## src/rtl/if_stage.sv

```systemverilog
// Instruction fetch stage of the 5-stage pipeline.
//
// Owns the PC, drives the instruction-memory request/ready handshake and
// registers the IF/ID boundary (if_pc / if_pc_plus4 / if_insn / if_en).
// Handles stall, flush and branch redirect, and keeps a one-entry buffer
// for a word that returns while ID is stalled.
//
// Optional feature: define IF_PERF_CNT_EN to build the delivered-instruction
// counter on fetch_cnt_o; otherwise fetch_cnt_o is tied to zero.
//
// Ports:
//   clk              clock
//   reset            synchronous, active-low reset
//   stall_i          hold IF/ID outputs
//   flush_i          kill current fetch, redirect to new_pc_i (beats br_taken_i)
//   new_pc_i         flush target
//   br_taken_i       branch/jump resolved taken in ID
//   br_addr_i        branch target
//   imem_req_o       fetch request valid
//   imem_addr_o      fetch address (= pc)
//   imem_rd_data_i   fetched word, valid when imem_ready_i=1
//   imem_ready_i     memory completes the current request this cycle
//   if_pc_o          PC of the delivered instruction
//   if_pc_plus4_o    if_pc_o + 4
//   if_insn_o        delivered instruction (NOP_INSN on a bubble)
//   if_en_o          if_insn_o valid
//   fetch_cnt_o      count of delivered instructions
module if_stage #(
  parameter logic [31:0] RESET_VECTOR = 32'h0000_0000,
  parameter logic [31:0] NOP_INSN     = 32'h0000_0013
) (
  input  logic        clk,
  input  logic        reset,
  input  logic        stall_i,
  input  logic        flush_i,
  input  logic [31:0] new_pc_i,
  input  logic        br_taken_i,
  input  logic [31:0] br_addr_i,
  output logic        imem_req_o,
  output logic [31:0] imem_addr_o,
  input  logic [31:0] imem_rd_data_i,
  input  logic        imem_ready_i,
  output logic [31:0] if_pc_o,
  output logic [31:0] if_pc_plus4_o,
  output logic [31:0] if_insn_o,
  output logic        if_en_o,
  output logic [31:0] fetch_cnt_o
);

  typedef enum logic [1:0] {StIdle, StFetch, StDrain, StHold} state_e;
  typedef enum logic [1:0] {OutHold, OutBubble, OutDeliver} out_e;

  state_e      state_q, state_d;
  logic [31:0] pc_q, pc_d;
  logic [31:0] redir_q, redir_d;
  logic [31:0] buf_q, buf_d;
  logic [31:0] buf_pc_q, buf_pc_d;
  logic [31:0] if_pc_q, if_pc_d;
  logic [31:0] if_pc_plus4_q, if_pc_plus4_d;
  logic [31:0] if_insn_q, if_insn_d;
  logic        if_en_q, if_en_d;

  out_e        out_act;
  out_e        idle_out;
  logic [31:0] del_pc;
  logic [31:0] del_insn;
  logic        redirect;
  logic [31:0] target;

  assign redirect = flush_i | br_taken_i;
  assign target   = flush_i ? new_pc_i : br_addr_i;
  // With no redirect, a stall keeps ID's current instruction; otherwise a bubble.
  assign idle_out = stall_i ? OutHold : OutBubble;

  // Next-state and IF/ID action selection
  always_comb begin
    state_d  = state_q;
    pc_d     = pc_q;
    redir_d  = redir_q;
    buf_d    = buf_q;
    buf_pc_d = buf_pc_q;
    out_act  = OutHold;
    del_pc   = pc_q;
    del_insn = imem_rd_data_i;

    unique case (state_q)
      StIdle: begin
        state_d = StFetch;
        out_act = OutBubble;
        if (redirect) pc_d = target;
      end
      StFetch: begin
        if (redirect) begin
          out_act = OutBubble;
          if (imem_ready_i) begin
            pc_d = target;
          end else begin
            // Request already issued; let it complete before moving the address.
            redir_d = target;
            state_d = StDrain;
          end
        end else if (imem_ready_i) begin
          pc_d = pc_q + 32'd4;
          if (stall_i) begin
            buf_d    = imem_rd_data_i;
            buf_pc_d = pc_q;
            state_d  = StHold;
            out_act  = OutHold;
          end else begin
            out_act = OutDeliver;
          end
        end else begin
          out_act = idle_out;
        end
      end
      StDrain: begin
        out_act = redirect ? OutBubble : idle_out;
        if (redirect) redir_d = target;
        if (imem_ready_i) begin
          pc_d    = redirect ? target : redir_q;
          state_d = StFetch;
        end
      end
      StHold: begin
        if (redirect) begin
          pc_d    = target;
          state_d = StFetch;
          out_act = OutBubble;
        end else if (!stall_i) begin
          del_pc   = buf_pc_q;
          del_insn = buf_q;
          state_d  = StFetch;
          out_act  = OutDeliver;
        end else begin
          out_act = OutHold;
        end
      end
      default: state_d = StIdle;
    endcase
  end

  // IF/ID boundary next values
  always_comb begin
    if_pc_d       = if_pc_q;
    if_pc_plus4_d = if_pc_plus4_q;
    if_insn_d     = if_insn_q;
    if_en_d       = if_en_q;
    unique case (out_act)
      OutBubble: begin
        if_insn_d = NOP_INSN;
        if_en_d   = 1'b0;
      end
      OutDeliver: begin
        if_pc_d       = del_pc;
        if_pc_plus4_d = del_pc + 32'd4;
        if_insn_d     = del_insn;
        if_en_d       = 1'b1;
      end
      default: ;
    endcase
  end

  always_ff @(posedge clk) begin
    if (!reset) begin
      state_q       <= StIdle;
      pc_q          <= RESET_VECTOR;
      redir_q       <= 32'h0;
      buf_q         <= 32'h0;
      buf_pc_q      <= 32'h0;
      if_pc_q       <= 32'h0;
      if_pc_plus4_q <= 32'h0;
      if_insn_q     <= NOP_INSN;
      if_en_q       <= 1'b0;
    end else begin
      state_q       <= state_d;
      pc_q          <= pc_d;
      redir_q       <= redir_d;
      buf_q         <= buf_d;
      buf_pc_q      <= buf_pc_d;
      if_pc_q       <= if_pc_d;
      if_pc_plus4_q <= if_pc_plus4_d;
      if_insn_q     <= if_insn_d;
      if_en_q       <= if_en_d;
    end
  end

`ifdef IF_PERF_CNT_EN
  logic [31:0] cnt_q;
  always_ff @(posedge clk) begin
    if (!reset) begin
      cnt_q <= 32'h0;
    end else if (out_act == OutDeliver) begin
      cnt_q <= cnt_q + 32'd1;
    end
  end
  assign fetch_cnt_o = cnt_q;
`else
  assign fetch_cnt_o = 32'h0;
`endif

  assign imem_req_o    = (state_q == StFetch) || (state_q == StDrain);
  assign imem_addr_o   = pc_q;
  assign if_pc_o       = if_pc_q;
  assign if_pc_plus4_o = if_pc_plus4_q;
  assign if_insn_o     = if_insn_q;
  assign if_en_o       = if_en_q;

endmodule

```

## config.mk

```make
export PLATFORM = asap7
export DESIGN_NAME = if_stage
export DESIGN_NICKNAME = d
export VERILOG_FILES = /design/src/rtl/if_stage.sv
export SDC_FILE = /design/constraint.sdc
export NUM_CORES = 1
export LEC_CHECK = 0
export BUFFER_PORTS_ARGS = -buffer_cell BUFx4_ASAP7_75t_R
export CORE_MARGIN = 2
export CORE_UTILIZATION = 30
export CORNER = WC
export CTS_BUF_LIST = BUFx4_ASAP7_75t_R
export DETAILED_ROUTE_END_ITERATION = 6
export PLACE_DENSITY = 0.59
export REMOVE_ABC_BUFFERS = 1
export SLEW_MARGIN = 20
export SYNTH_ARGS = -nofsm -noshare
export SYNTH_HDL_FRONTEND = slang
export SYNTH_SLANG_ARGS = --single-unit
```

## constraint.sdc

```tcl
# times in ps, capacitances in fF
create_clock -name clk -period 772 [get_ports clk]
set_input_delay 77.2 -clock clk [delete_from_list [all_inputs] [get_ports clk]]
set_output_delay 77.2 -clock clk [all_outputs]
set_load 0.5 [all_outputs]
```

==> results of run 1 <==
-- state kept, by name (all words and copies together), names as in the netlist --
name / cells
if_insn_o: 32
buf_pc_q: 32
buf_q: 32
imem_addr_o: 32
if_pc_plus4_o: 30
state_q: 2
if_en_o: 1
redir_q: 32
if_pc_o: 32
-- kinds of logic (layout without fill, tap and decap cells) --
logic type / count (synthesis) / in the layout
xor gates and xnor gates: 23 / 23
DFF: 225 / 225
AOI/OAI and AO/OA: 458 / 458
buffers and inverters: 494 / 565
other: 1 / 32
and+or+nand+nor: 484 / 484
-- final cells by class --
class	instances	area, sq um	area share [%]
timing repair buffer	308	30.3	13.9
tap	233	6.79	3.12
clock buffer	60	6.12	2.81
tie	32	1.40	0.642
multi-input combinational	965	98.9	45.4
inverter	186	8.16	3.75
sequential	225	65.6	30.1
clock inverter	11	0.642	0.294
-- worst max-delay path by stage --
stage / start / endpoint / slack [ps] / cells past startpoint
floorplan: state_q[1] / if_pc_plus4_o[27] / -534 / 6
CTS: state_q[0] / if_pc_plus4_o[27] / 109 / 7
finish: state_q[0] / if_pc_plus4_o[27] / 102 / 7
detailed placement: flush_i / if_pc_plus4_o[27] / 114 / 8
global route: state_q[0] / if_pc_plus4_o[23] / 90 / 8
global placement: flush_i / if_pc_plus4_o[27] / 118 / 8
-- through the flow --
| stage | area [sq um] | TNS [ps] |
|---|---|---|
| after global placement | 207 | 0 |
| after floorplan | 174 | -36416 |
| after CTS | 217 | 0 |
| after detailed placement | 207 | 0 |
| final | 218 | 0 |
| after global routing | 218 | 0 |
-- layer usage --
| layer | global-route usage (%) | routed length (microns) | vias to the layer above |
|---|---|---|---|
| M7 | 0 | 0 | - |
| M6 | 0 | 0 | 0 |
| M3 | 13.6 | 2380 | 820 |
| M1 | - | - | 5603 |
| M5 | 2.21 | 252 | 0 |
| M4 | 2.56 | 488 | 217 |
| M2 | 15.4 | 2050 | 7738 |
-- layout by cell type (no fill, tap or decap), drive strengths merged, types with 9 or more instances in the layout --
master    n
AND2     92
AND3     20
AO21    107
AO22     35
AO32      9
AOI21    25
AOI211    9
BUF     368
DFFHQN  225
INV     197
NAND2   162
NOR2     72
OA21     82
OA211   163
OR2      30
OR3      54
OR4      27
OR5      10
TIELO    32
XNOR2    13
XOR2     10
-- report_power, final --
group / internal (uW) / leakage, uW / switching, uW / total, uW
Sequential: 291 / 0.589 / 15.2 / 307
Clock: 110 / 0.107 / 104 / 214
Combinational: 68.6 / 2.28 / 56.6 / 127
Total: 470 / 2.98 / 175 / 649
-- worst max-delay path: stages (launching register included) --
cell and delay (ps):
DFFHQNx1 120, OR5x1 133, BUFx6f 68, OR3x1 51, AO22x2 49, OR3x1 93, OR5x1 82, OA211x2 56
==> run_results.csv, run 1 <==
group,metric,value,unit
synth,synth_xor_area_share,1.89,%
synth,seq_area_frac_synth,33.5,%
route,routed_wirelength,5180,microns
worst_setup_path,arrival,805,ps
worst_setup_path,reg2reg_depth,7,
worst_setup_path,r2r_slack,102,ps
final_layout,nNetsFinal,1865,
hold_path,min-delay-start,"imem_rd_data_i[15]",
final_layout,drive_above_1_share,43.5,%
route,drt_iter0_drc,349,
timing,finalWorstSetupSlack,102,ps
grt,grt_max_degree,76,
cts,cts_buffers,45,
die,start_util,30.6,%
synth,synthesis.area,196,sq um
synth,syn-mean-instance-area,0.116,sq um
synth,yosysUniqueCellTypes,34,
route,ant_nets,0,
final_layout,antenna_cells,0,
hold_path,worstHoldPathType,"in -> reg",
synth,yosys-top-cells-count,"BUFx2 (297), DFFHQNx1 (225), INVx1 (186)",
worst_setup_path,path_max_fanout,29,
timing,drv_slew,0,
timing,finalSetupViolCount,0,
route,viasPerCell,7.12,
synth,synth_area_leaders,"DFFHQNx1 (34%), BUFx2 (11%), OA211x2 (9.7%), NAND2x1 (7.2%), AO21x1 (4.8%)",
cts,clkTransAtPathRegs,27,ps
run,maxCapViolCount,0,
grt,grt_pass1_wl,7630,microns
timing,fin_skew,10.9,ps
timing,grt_setup_unrepaired,"no",
cts,root_buffer,"BUFx4",
route,drtPass1Iterations,6,
synth,yosysWarnings,1,
route,drc_errors,0,
pwr,power,649,uW
place,io_buffers,231,
synth,synthCells,1685,
grt,grt.total_usage,6.93,%
synth,synth-async-reset-ratio,0,%
synth,synth_top_cell_by_area,"DFFHQNx1",
place,dp_hpwl,3860,microns
die,core,639,sq um
die,die_h,29.5,microns
place,gp_congestion,0.556,
die,die_area,872,sq um
cts,clock_latency,145,ps
worst_setup_path,cp.required,907,ps
worst_setup_path,endpoint_kind,"flop",
grt,grt_pass1_vias,13000,
place,dp_cells,1904,
worst_setup_path,critPathKind,"reg -> reg",
cts,ctsResizeCount,0,
final_layout,fin_util,34.1,%
worst_setup_path,r2r-start,"state_q[0]",
worst_setup_path,reg2reg_to,"if_pc_plus4_o[27]",
die,dieWidth,29.5,microns
pwr,ir_drop,0.000722,V
synth,synth_comb_area_leader,"compound AO/OA/AOI/OAI gates",
run_status,outcome,"completed",
cts,tritoncts,"done",
synth,yosysMostFrequentCell,"BUFx2",
timing,tightest_slew,261,ps
synth,synthFlopType,"DFFHQNx1",
synth,synth_fa_ha_area_share,0,%
place,post-place-ws,114,ps
grt,grt-ovfl-total,0,
pwr,p_leak,2.98,uW
final_layout,fin_cells,2020,
route,vias,14400,
timing,finalHoldViolCount,0,
cts,cts_sinks,225,
final_layout,n_fill_cell,3091,
hold_path,whs_path_depth,3,
synth,synth-compound-area-share,26.1,%
cts,htreeDepth,2,
synth,synth-simple-area-share,22.5,%
pwr,power.density,2980,nW/um^2
cts,cts_buffer_depth,3,
die,ios,264,
synth,synth_top_cell_area_share,33.5,%
final_layout,area_growth,11.4,%
timing,slew_headroom,18.6,%
synth,synth_seq_cells,225,
timing,post-route-period-util,86.8,%
hold_path,whs_endpoint,"buf_q[15]",
cts,cts_hold_buf,34,
route,post_drt_wl_per_cell,2.56,microns
timing,hold-worst-slack,21.3,ps
timing,period_minus_slack,670,ps
die,rows,93,
cts,postCtsSetupBuffers,0,
worst_setup_path,start_kind,"flop",
timing,fmax,1490,MHz
Power figures use the tool's default switching activity.
==> run 2, diff against run 1 <==
Settings changed: BUFFER_PORTS_ARGS -buffer_cell BUFx4_ASAP7_75t_R to -buffer_cell BUFx2_ASAP7_75t_R.
Clock period 772 ps to 620 ps, I/O delays scaled along.
==> run 2 against run 1 <==
  * Combinational power grew 23%
  * Core utilization shrank 0.18 points
  * Final cell count grew 3.9%
  * Worst hold slack lost 4.8 ps
  * Flip-flop and latch count is the same
  * Clock power grew 28%
  * Sequential power grew 23%
  * Clock-buffer cell count grew 2
  * Non-clock buffer count grew 75
  * Cell area shrank 0.54%
  * Register-to-register slack lost 53 ps
==> run_results.csv, run 2 (synthesis results as in run 1) <==
group,metric,value,unit
run_status,outcome,"completed",
worst_setup_path,critPathKind,"reg -> reg",
hold_path,min-delay-start,"br_addr_i[22]",
route,m4WireLength,517,microns
place,post-place-ws,32.4,ps
route,ant_nets,0,
die,core,639,sq um
cts,root_buffer,"BUFx4",
timing,period_minus_slack,571,ps
worst_setup_path,setup.worst_path.start,"state_q[0]",
worst_setup_path,path_cells,"OR5x1 > BUFx6f > OR3x1 > AO22x2 > OR3x1 > BUFx2 > NOR3x1 > OA211x2",
timing,finalWorstSetupSlack,49.3,ps
timing,drv_slew,0,
cts,ctsResizeCount,0,
worst_setup_path,crit_top_cell,"OR3x1",
worst_setup_path,r2r-start,"state_q[0]",
route,vias,14700,
worst_setup_path,cp.required,742,ps
final_layout,fin_util,33.9,%
route,drtPass1Iterations,5,
route,viasPerCell,7.00,
place,place_area,203,sq um
grt,grt_pass1_vias,13300,
die,die_h,29.5,microns
timing,finalSetupViolCount,0,
worst_setup_path,reg2reg_to,"if_pc_plus4_o[27]",
timing,tightest_slew,225,ps
worst_setup_path,endpoint_kind,"flop",
timing,fmax,1750,MHz
worst_setup_path,reg2reg_depth,8,
worst_setup_path,crit_family,"simple AND/OR/NAND/NOR gates",
grt,grt.total_usage,7.08,%
grt,grt-ovfl-total,0,
worst_setup_path,crit_cells,8,
timing,post-route-period-util,92.0,%
die,rows,93,
cts,htreeDepth,2,
worst_setup_path,max_stage_delay,99,ps
route,routed_wirelength,5320,microns
pwr,ir_drop,0.00111,V
final_layout,nNetsFinal,1938,
final_layout,layout_common_cells,"BUFx2 (365), DFFHQNx1 (225), INVx1 (184)",
timing,hold-worst-slack,16.5,ps
timing,fin_skew,10.4,ps
place,dp_hpwl,4020,microns
place,gp_congestion,0.560,
timing,finalHoldViolCount,0,
cts,cts_sinks,225,
worst_setup_path,path_max_fanout,22,
grt,grt_pass1_wl,7820,microns
hold_path,worstHoldPathType,"in -> reg",
route,m3_wirelength,2460,microns
worst_setup_path,crit_buf_inv,2,
timing,grt_setup_unrepaired,"no",
route,post_drt_wl_per_cell,2.53,microns
cts,clkTransAtPathRegs,26,ps
worst_setup_path,r2r_slack,49,ps
route,drc_errors,0,
die,die_area,872,sq um
cts,clock_latency,146,ps
grt,grt_max_degree,67,
cts,cts_buffer_depth,3,
worst_setup_path,arrival,692,ps
pwr,power.density,3730,nW/um^2
worst_setup_path,critPathCapture,"if_pc_plus4_o[27]",
die,start_util,30.6,%
final_layout,drive_above_1_share,45.9,%
final_layout,layout_commonest_cell,"BUFx2",
final_layout,design_area,217,sq um
worst_setup_path,start_kind,"flop",
timing,slew_headroom,29.8,%
die,ios,264,
worst_setup_path,critPathSlowestCell,"OR5x1",
route,drt_iter0_drc,321,
die,dieWidth,29.5,microns
final_layout,area_growth,10.8,%
run,maxCapViolCount,0,
route,wl_m2,2120,microns
final_layout,antenna_cells,0,
timing,finalSetupTns,0,ps
place,io_buffers,231,
cts,tritoncts,"done",
pwr,p_leak,2.77,uW
cts,cts_buffers,43,
## run 2: cell types whose count changed in the layout (fill, tap and decap cells not counted), sizes merged
cell | before | now
BUF | 368 | 445
INV | 197 | 199
## run 2: final cells by class
class | instances | area, sq um
Fill cell | 3073 | 422
Multi-Input combinational cell | 965 | 98.9
Sequential cell | 225 | 65.6
Timing Repair Buffer | 383 | 28.8
Inverter | 186 | 8.16
Tap cell | 233 | 6.79
Clock buffer | 62 | 6.33
Tie cell | 32 | 1.40
Clock inverter | 13 | 0.758
## run 2: metrics by stage
| stage | total power (uW) | cells |
|---|---|---|
| global route | 841 | 2099 |
| floorplan | 493 | 1408 |
| global placement | 539 | 1932 |
| finish | 809 | 2099 |
| detailed placement | 540 | 1932 |
| CTS | 816 | 2093 |
## run 2: where the power goes
group	leakage [uW]	total [uW]	internal (uW)	switching, uW
logic	2.07	156	79.3	75.0
registers	0.589	379	363	16.1
clock network	0.112	273	143	131
total	2.77	809	584	222
## run 2: worst min-delay path by stage
stage               slack [ps]  cells past startpoint      endpoint
floorplan                   55                      1  if_insn_o[0]
global placement            86                      1    if_pc_o[4]
detailed placement          87                      1    if_pc_o[4]
CTS                        0.3                      3   redir_q[21]
global route               0.3                      4     buf_q[17]
finish                      16                      4   redir_q[22]
## run 2: per-layer routing
metal,part of all wire (%),up-vias,track usage (%)
M7,0,-,0
M6,0,0,0
M5,4.1,0,1.77
M4,9.7,203,2.93
M3,46,831,13.8
M2,40,7906,16.0
M1,-,5755,-
## run 2: timing repair
item / in CTS / in global routing
setup buffers: 0 / 0
hold buffers: 86 / 6
endpoints found under the hold margin: 89 / 6
## run 2: tightest hold or removal path, cell delays in order
cell,delay (ps)
BUFx2,25
AOI21x1,27
INVx1,18
OA211x2,48
==> run 3, diff against run 2 <==
Settings changed: CORE_MARGIN 2 to 1.
==> run 3 against run 2 <==
  * Flip-flop and latch count is the same
  * Fmax fell by 4.3%
  * First-iteration DRC count up 12%
  * Worst hold slack got worse by 7.3 ps
  * Via count is 0.13% higher
  * Clock skew rose by 1.3 ps
  * Register-to-register slack got worse by 25 ps
  * Routed wire length down 5.9%
  * Combinational power hardly changed
==> run_results.csv, run 3 (synthesis results as in run 1) <==
group,metric,value,unit
cts,root_buffer,"BUFx4",
die,ios,264,
cts,cts_hold_buf,83,
route,drc_errors,0,
route,viasPerCell,7.02,
final_layout,antenna_cells,0,
final_layout,fin_cells,2097,
place,dp_hpwl,3660,microns
timing,drv_slew,0,
timing,finalHoldViolCount,0,
worst_setup_path,critPathSlowestCell,"OR5x1",
worst_setup_path,path_max_fanout,24,
route,drt_iter0_drc,361,
timing,finalWorstSetupSlack,23.9,ps
timing,fin_skew,11.7,ps
route,wl_m2,2060,microns
worst_setup_path,crit_top_cell,"OR5x1",
worst_setup_path,r2r_slack,24,ps
pwr,swShare,26.9,%
final_layout,drive_above_1_share,45.7,%
worst_setup_path,max_stage_delay,104,ps
worst_setup_path,path_cells,"OR5x1 > BUFx6f > BUFx2 > AND2x2 > AO21x1 > OR5x1 > OAI21x1 > AND3x1",
worst_setup_path,cp.required,741,ps
grt,grt_pass1_vias,13400,
cts,clkTransAtPathRegs,28,ps
pwr,p_leak,2.77,uW
route,vias,14700,
timing,tightest_slew,244,ps
cts,cts_sinks,225,
die,die_area,758,sq um
timing,post-route-period-util,96.1,%
worst_setup_path,reg2reg_depth,8,
worst_setup_path,endpoint_kind,"flop",
grt,grt_pass1_wl,7540,microns
cts,ctsResizeCount,0,
timing,period_minus_slack,596,ps
pwr,combPwrFrac,19.3,%
timing,grt_setup_unrepaired,"no",
die,rows,94,
timing,slew_headroom,23.8,%
route,post_drt_wl_per_cell,2.39,microns
route,m4WireLength,469,microns
final_layout,area_growth,10.8,%
pwr,p_int,589,uW
pwr,power.density,3730,nW/um^2
worst_setup_path,arrival,717,ps
final_layout,design_area,217,sq um
run_status,outcome,"completed",
place,gp_congestion,0.557,
place,post-place-ws,12.1,ps
timing,fmax,1680,MHz
place,dp_cells,1936,
final_layout,nNetsFinal,1937,
hold_path,whs_path_depth,4,
hold_path,min-delay-start,"br_addr_i[20]",
pwr,power,809,uW
cts,cts_buffers,43,
pwr,p_seq_share,46.9,%
route,ant_nets,0,
die,die_h,27.5,microns
cts,postCtsSetupBuffers,0,
run,maxCapViolCount,0,
die,dieWidth,27.5,microns
hold_path,worstHoldPathType,"in -> reg",
worst_setup_path,critPathKind,"reg -> reg",
worst_setup_path,r2r-start,"state_q[0]",
route,drtPass1Iterations,4,
cts,htreeDepth,2,
timing,finalSetupViolCount,0,
timing,hold-worst-slack,9.20,ps
grt,grt.total_usage,7.78,%
route,routed_wirelength,5010,microns
cts,cts_buffer_depth,3,
cts,clock_latency,145,ps
pwr,pwr-share-clk,33.8,%
grt,grt-ovfl-total,0,
place,place_area,203,sq um
die,start_util,30.2,%
final_layout,layout_common_cells,"BUFx2 (363), DFFHQNx1 (225), INVx1 (184)",
final_layout,layout_commonest_cell,"BUFx2",
pwr,ir_drop,0.00104,V
grt,grt_max_degree,89,
hold_path,whs_endpoint,"imem_addr_o[20]",
worst_setup_path,reg2reg_to,"if_pc_plus4_o[31]",
worst_setup_path,start_kind,"flop",
final_layout,n_fill_cell,3148,
pwr,switching_power,217,uW
cts,tritoncts,"done",
route,m3_wirelength,2300,microns
die,core,647,sq um
place,io_buffers,231,
run 3: cell count changes in the layout (fill, tap and decap cells not counted):
cell    before  now
INVx2       15    8
BUFx4       62   65
BUFx3        6    5
BUFx6f       8   10
BUFx2      365  363
run 3: critical path, delay by kind of cell, from the launching register on:
| kind | cells | cell delay, ps |
|---|---|---|
| simple gates | 4 | 272 |
| compound gates | 2 | 65 |
| flops | 1 | 83 |
| buf+inv | 2 | 142 |
run 3: per-layer routing:
layer  track usage (%)  part of all wire [%]  vias to the layer above
M7                   0                     0                        -
M6                   0                     0                        0
M5                1.89                   3.7                        0
M4                2.52                   9.4                      202
M3                14.9                    46                      852
M2                18.7                    41                     7911
M1                   -                     -                     5749
run 3: power groups by stage:
stage               clock [uW]  combinational [uW]  sequential, uW
floorplan                    0                 102             391
global placement             0                 148             391
detailed placement           0                 149             391
CTS                        279                 156             379
global route               293                 165             380
finish                     274                 156             379
run 3: worst max-delay path by stage:
stage,start,to
floorplan,state_q[1],if_pc_plus4_o[27]
global placement,flush_i,if_pc_plus4_o[31]
detailed placement,flush_i,if_pc_plus4_o[31]
CTS,state_q[0],if_pc_plus4_o[31]
global route,state_q[0],if_pc_plus4_o[31]
finish,state_q[0],if_pc_plus4_o[31]
run 3: final cells by class:
class | instances | area (sq um) | area share (%)
clock inverter | 6 | 0.350 | 0.161
sequential | 225 | 65.6 | 30.3
tap | 236 | 6.88 | 3.17
inverter | 186 | 8.16 | 3.77
timing repair buffer | 382 | 28.8 | 13.3
clock buffer | 65 | 6.63 | 3.06
tie | 32 | 1.40 | 0.646
multi-input combinational | 965 | 98.9 | 45.6
run 3: stage by stage:
step                utilization, %  setup TNS, ps
finish                        33.5              0
global route                  33.5              0
CTS                           33.4              0
detailed placement            31.4              0
global placement              31.4              0
floorplan                        -         -57442
